`config.mk`:
```
export PLATFORM = ihp-sg13g2
export DESIGN_NAME = logic_op_sequencer
export DESIGN_NICKNAME = d
export VERILOG_FILES = /design/src/rtl/logic_op_sequencer.sv
export SDC_FILE = /design/constraint.sdc
export NUM_CORES = 1
export LEC_CHECK = 0
export BUFFER_PORTS_ARGS = -buffer_cell sg13g2_buf_4
export CORE_UTILIZATION = 48
export DETAILED_ROUTE_END_ITERATION = 8
export GPL_TIMING_DRIVEN = 0
export PLACE_DENSITY = 0.88
export SLEW_MARGIN = 10
export SYNTH_ARGS = -nofsm -noshare
export SYNTH_HDL_FRONTEND = slang
export SYNTH_SLANG_ARGS = --single-unit
```
`constraint.sdc`:
```
create_clock -name i_clk -period 1.2 [get_ports i_clk]
set_clock_uncertainty 0.15 [all_clocks]
set_input_delay 0 -clock i_clk [delete_from_list [all_inputs] [get_ports i_clk]]
set_output_delay 0 -clock i_clk [all_outputs]
set_load 0.01 [all_outputs]
```
`src/rtl/logic_op_sequencer.sv`:
```
// logic_op_sequencer: two-requester arbiter/sequencer in front of an 8-bit logical unit
//   i_clk, i_rst_n                 clock, asynchronous active-low reset
//   i_reqN_valid/op/a/b, o_reqN_ready  requester N operation channel (N = 0, 1)
//   o_resp_valid/id/data/err, i_resp_ready  response channel to the winning requester
//   o_lu_a/b/P/el                  operands, opcode and active-low enable to the unit
//   i_lu_A..i_lu_F                 unit result buses: AND, OR, NOT, NAND, NOR, XOR
module logic_op_sequencer #(
    parameter int SETTLE_CYCLES = 1,
    parameter bit FAIR          = 1'b1
) (
    input  logic       i_clk,
    input  logic       i_rst_n,
    input  logic       i_req0_valid,
    output logic       o_req0_ready,
    input  logic [2:0] i_req0_op,
    input  logic [7:0] i_req0_a,
    input  logic [7:0] i_req0_b,
    input  logic       i_req1_valid,
    output logic       o_req1_ready,
    input  logic [2:0] i_req1_op,
    input  logic [7:0] i_req1_a,
    input  logic [7:0] i_req1_b,
    output logic       o_resp_valid,
    input  logic       i_resp_ready,
    output logic       o_resp_id,
    output logic [7:0] o_resp_data,
    output logic       o_resp_err,
    output logic [7:0] o_lu_a,
    output logic [7:0] o_lu_b,
    output logic [2:0] o_lu_P,
    output logic       o_lu_el,
    input  logic [7:0] i_lu_A,
    input  logic [7:0] i_lu_B,
    input  logic [7:0] i_lu_C,
    input  logic [7:0] i_lu_D,
    input  logic [7:0] i_lu_E,
    input  logic [7:0] i_lu_F
);
    typedef enum logic [1:0] {IDLE, ISSUE, RESP} state_t;
    state_t     r_state, w_next;
    logic       r_last_grant;
    logic [3:0] r_cnt;
    logic       w_any, w_grant, w_accept, w_legal, w_last_cnt;
    logic [2:0] w_op;
    logic [7:0] w_a, w_b, w_result;
    assign w_any        = i_req0_valid | i_req1_valid;
    // a lone requester always wins; contention resolved by policy
    assign w_grant      = (i_req0_valid & i_req1_valid) ? (FAIR ? ~r_last_grant : 1'b0) : i_req1_valid;
    assign w_accept     = (r_state == IDLE) & w_any;
    assign o_req0_ready = w_accept & ~w_grant;
    assign o_req1_ready = w_accept & w_grant;
    assign w_op         = w_grant ? i_req1_op : i_req0_op;
    assign w_a          = w_grant ? i_req1_a : i_req0_a;
    assign w_b          = w_grant ? i_req1_b : i_req0_b;
    assign w_legal      = (w_op != 3'b011) && (w_op != 3'b100);
    assign w_last_cnt   = r_cnt == 4'(SETTLE_CYCLES - 1);
    // enable and valid decode straight from state so an async reset clears them at once
    assign o_lu_el      = r_state != ISSUE;
    assign o_resp_valid = r_state == RESP;
    // only the bus matching the latched opcode is ever sampled
    always_comb begin
        w_result = i_lu_F;
        case (o_lu_P)
            3'b101:  w_result = i_lu_A;
            3'b110:  w_result = i_lu_B;
            3'b111:  w_result = i_lu_C;
            3'b000:  w_result = i_lu_D;
            3'b001:  w_result = i_lu_E;
            default: w_result = i_lu_F;
        endcase
    end
    always_comb begin
        w_next = r_state;
        case (r_state)
            IDLE:    if (w_accept) w_next = w_legal ? ISSUE : RESP;
            ISSUE:   if (w_last_cnt) w_next = RESP;
            RESP:    if (i_resp_ready) w_next = IDLE;
            default: w_next = IDLE;
        endcase
    end
    always_ff @(posedge i_clk or negedge i_rst_n) begin
        if (!i_rst_n) r_state <= IDLE;
        else          r_state <= w_next;
    end
    always_ff @(posedge i_clk or negedge i_rst_n) begin
        if (!i_rst_n) begin
            r_last_grant <= 1'b1;
            r_cnt        <= '0;
            o_lu_a       <= '0;
            o_lu_b       <= '0;
            o_lu_P       <= '0;
            o_resp_id    <= 1'b0;
            o_resp_data  <= '0;
            o_resp_err   <= 1'b0;
        end else begin
            if (w_accept) begin
                o_lu_a       <= w_a;
                o_lu_b       <= w_b;
                o_lu_P       <= w_op;
                r_last_grant <= w_grant;
                o_resp_id    <= w_grant;
                r_cnt        <= '0;
                if (!w_legal) begin
                    o_resp_data <= '0;
                    o_resp_err  <= 1'b1;
                end
            end
            if (r_state == ISSUE) begin
                r_cnt <= r_cnt + 4'd1;
                if (w_last_cnt) begin
                    o_resp_data <= w_result;
                    o_resp_err  <= 1'b0;
                end
            end
        end
    end
endmodule
```
==> results.md <==
* Status: finished with violations
* Failing checks: negative setup slack
* Count of unique library cells instantiated by Yosys at 27
* Metal4 wire length at approximately 3800 microns
* Total Routing Usage GR at 14.96%
* Class of the most critical setup path: register to register
* Average wire per cell in the routed design at ~44 microns
* Max Cap Violations at 0
* Initial antenna violation count at 0
* Net count, final at about 560
* Number of remaining DRC errors at 0
* Die extent in x at around 130 microns
* Core area at just under 8000 sq um
* Number of ports placed on the die boundary at roughly 120
* Global-route wire length before repair at 25100 microns
* Combined area of all synthesized cells at just under 4000 sq um
* Initial drt markers at 458
* Classification of the worst-slack hold path: primary input to register
* Starting density of the core at 50.37%
* Setup WS post-layout at -0.1548 ns
* Area fraction of the dominant cell type after synthesis at between 40% and 50%
* Sum of net half-perimeters after detailed placement at around 10000 microns
* Vias at 3570
* Setup repair after global routing missed its margin: yes
* Root Driver: buf_4
* Placement-stage cell area at ~5900 sq um
* Mux contribution to synthesized area at around 6.9%
* Compound-cell area share of the yosys netlist at a little under a quarter
* Share of synthesized cell area in and, or, nand and nor gates at approximately a fifth
* Maximum clock insertion buffer count at 2
* Area growth from synthesis to layout at 92.38%
* Worst slack, placed at -0.3259 ns
* Max-fanout violation count at 0
* Via density at 7.516
* Cell accounting for the most synthesized area: dfrbpq_1
* Average cell area after synthesis at roughly 16 sq um
* Proportion of layout cells with a drive suffix above 1 at 42.95%
* Number of tapcells at 0
* Clock-pin slew reported for the worst setup and hold paths after clock tree synthesis at 0.05 ns
* Normalized max-slew margin at 87.66%
* Number of fillers in the final layout at 96
* Fraction of synthesized cell area in xor and xnor cells at 0%
* Top post-synthesis cells by area: dfrbpq_1, a21oi_1, mux2_1
* Post-route antenna net violation count at 0
* Fmax at approximately 740 MHz
* # diodes at 0
* Clock latency at the later pin of the worst-skew pair at 0.23 ns
* Total wirelength of the detailed-routed design at ~21000 microns
* TritonCTS Buffers at 9
* TritonCTS clock tree: done
* Die Outline Area at 15810 sq um
* Dominant combinational cell family by area after synthesis: compound AO/OA/AOI/OAI gates
* Slew of the pin with the lowest slew margin at between 0.3 and 0.4 ns
* Post-route cell area at between 7000 and 8000 sq um
* Wire length on Metal2 at around 8600 microns
* Gate Count Post-Synth at approximately 250
* Final setup vio count at 19
* Period minus WS final at 1.355 ns
* Die Height at 125.7 microns
* Htree depth at 3
* Iteration count of the initial detailed-routing pass at 4
* Largest net degree at the start of global routing at 9
* Count of warnings emitted by yosys at 1
* Maximum fanout count along the critical path at 8
* P per Cell Area at roughly 1000 nW/um^2
* Flip-flop and latch count after synthesis at 36
* WP data arrival at between 1 and 1.5 ns
* Total leakage power at around 140 nW
* Net count after synthesis at between 300 and 400
* Overflow left after global routing at 0
* Data required time of the critical path at between 1 and 1.5 ns
* Final Hold Fails at 0
* Input/output buffers at 123
* Type of element capturing the critical path: register
* Crit start category: register
* Wire length on Metal3 at about 8500 microns
* Number of global-route vias before repair at between 3000 and 4000
* Pins over their slew limit at 0
* Clock sink count at 36
* Worst IR drop on VDD at about 11 mV
* Share of the cycle needed by the critical path after routing at 112.9%
* Sequential-to-total area share from yosys stat at 44.63%
* Total number of placement rows at 23
* Placer congestion estimate at slightly below 0.6
final cells by class:
type                            instances  area, sq um  area share, %
Multi-Input combinational cell        194         2130          28.02
Clock inverter                          4        21.77         0.2864
Sequential cell                        36         1773          23.32
Clock buffer                            9        130.6          1.718
Timing Repair Buffer                  212         3244          42.67
Inverter                                5        34.47         0.4535
Buffer                                 15        268.5          3.532
per-layer routing:
metal | part of all wire, % | global-route usage [%] | vias up
Metal5 | 0.57 | 0 | -
Metal4 | 18 | 2.777 | 20
Metal3 | 40 | 20.95 | 490
Metal2 | 41 | 38.76 | 1689
Metal1 | - | - | 1371
what timing repair did:
item                                    in CTS  in global routing
endpoints found under the setup margin      28                 30
pin swaps                                    0                 11
hold buffers                                54                  0
gates resized for setup                     44                 56
setup buffers                                3                 11
hold endpoints to repair                    28                  0
cells in the final DEF, fill, tap and decap left out, types with 12 or more instances in the layout:
cell type and n:
o21ai_1 16, a21oi_2 18, dlygate4sd3_1 54, a21oi_1 35, mux2_1 12, buf_1 18, a21o_1 13, buf_4 138
dfrbpq_1 31, nor2_1 24, and2_1 19, buf_8 17
worst max-delay path, stage by stage (launching register included):
cell      delay [ns]
dfrbpq_2        0.22
buf_2           0.13
buf_8           0.11
nand3_1         0.14
o21ai_1         0.11
a221oi_1        0.15
a21oi_1         0.13
a21o_1          0.10
power breakdown:
| part | total, W | internal, W | switching [W] |
|---|---|---|---|
| sequential | 0.00270 | 0.00238 | 0.000324 |
| combinational | 0.00426 | 0.00221 | 0.00205 |
| clock | 0.000630 | 0.000286 | 0.000345 |
| total | 0.00760 | 0.00487 | 0.00272 |
cells in the mapped netlist:
cell type  count
dfrbpq_1      36
nand4_1        1
buf_4          4
and3_1         4
buf_8          1
nor2b_2        2
mux2_1        13
o21ai_1       16
mux4_1         1
nor2_1        27
buf_2          6
nand3_1        6
nor4_1         1
a21oi_2        1
a22oi_1        4
nor4_2         1
a21o_1        13
nand2_1        8
and2_1        19
nand2b_1       8
inv_1          4
inv_2          1
nand3b_1       2
a221oi_1       7
nor2b_1        8
a21oi_1       52
buf_1          5
state kept, by name, summed over array words and instances, names as in the netlist:
register,cells
o_lu_P,3
o_lu_a,8
o_lu_b,8
o_resp_data,8
o_resp_err,1
o_resp_id,1
r_cnt,4
r_last_grant,1
r_state,2
final timing paths:
check | startpoint | end | slack (ns) | depth (start not counted)
max | o_lu_P[2] | o_resp_data[7] | -0.15 | 7
min | i_lu_F[6] | o_resp_data[6] | 0.03 | 5
max in group asynchronous | i_rst_n | o_lu_b[2] | 0.03 | 4
min in group asynchronous | i_rst_n | o_resp_data[7] | 0.18 | 2
max reg2reg | o_lu_P[2] | o_resp_data[7] | -0.15 | 7
min reg2reg | o_resp_data[3] | o_resp_data[3] | 0.18 | 1
through the flow:
step / power [W] / utilization (%) / cells / hold slack [ns] / TNS, ns
after floorplan: 0.004018 / - / 251 / -0.05299 / 0
after global placement: 0.005103 / 73.13 / 374 / 0.05165 / 0
after detailed placement: 0.005330 / 75.07 / 395 / 0.04976 / -4.444
after CTS: 0.006350 / 91.14 / 465 / 0.005292 / 0
after global routing: 0.007811 / 96.90 / 475 / 0.02807 / -1.778
final: 0.007595 / 96.90 / 475 / 0.02779 / -1.018
logic make-up (layout without fill, tap and decap cells):
kind of cell | after synthesis | after routing
mux | 14 | 14
flops | 36 | 36
simple gates | 87 | 87
compound gates | 93 | 93
buf+inv | 21 | 245
Note: power is estimated with default switching activity, not from simulation.
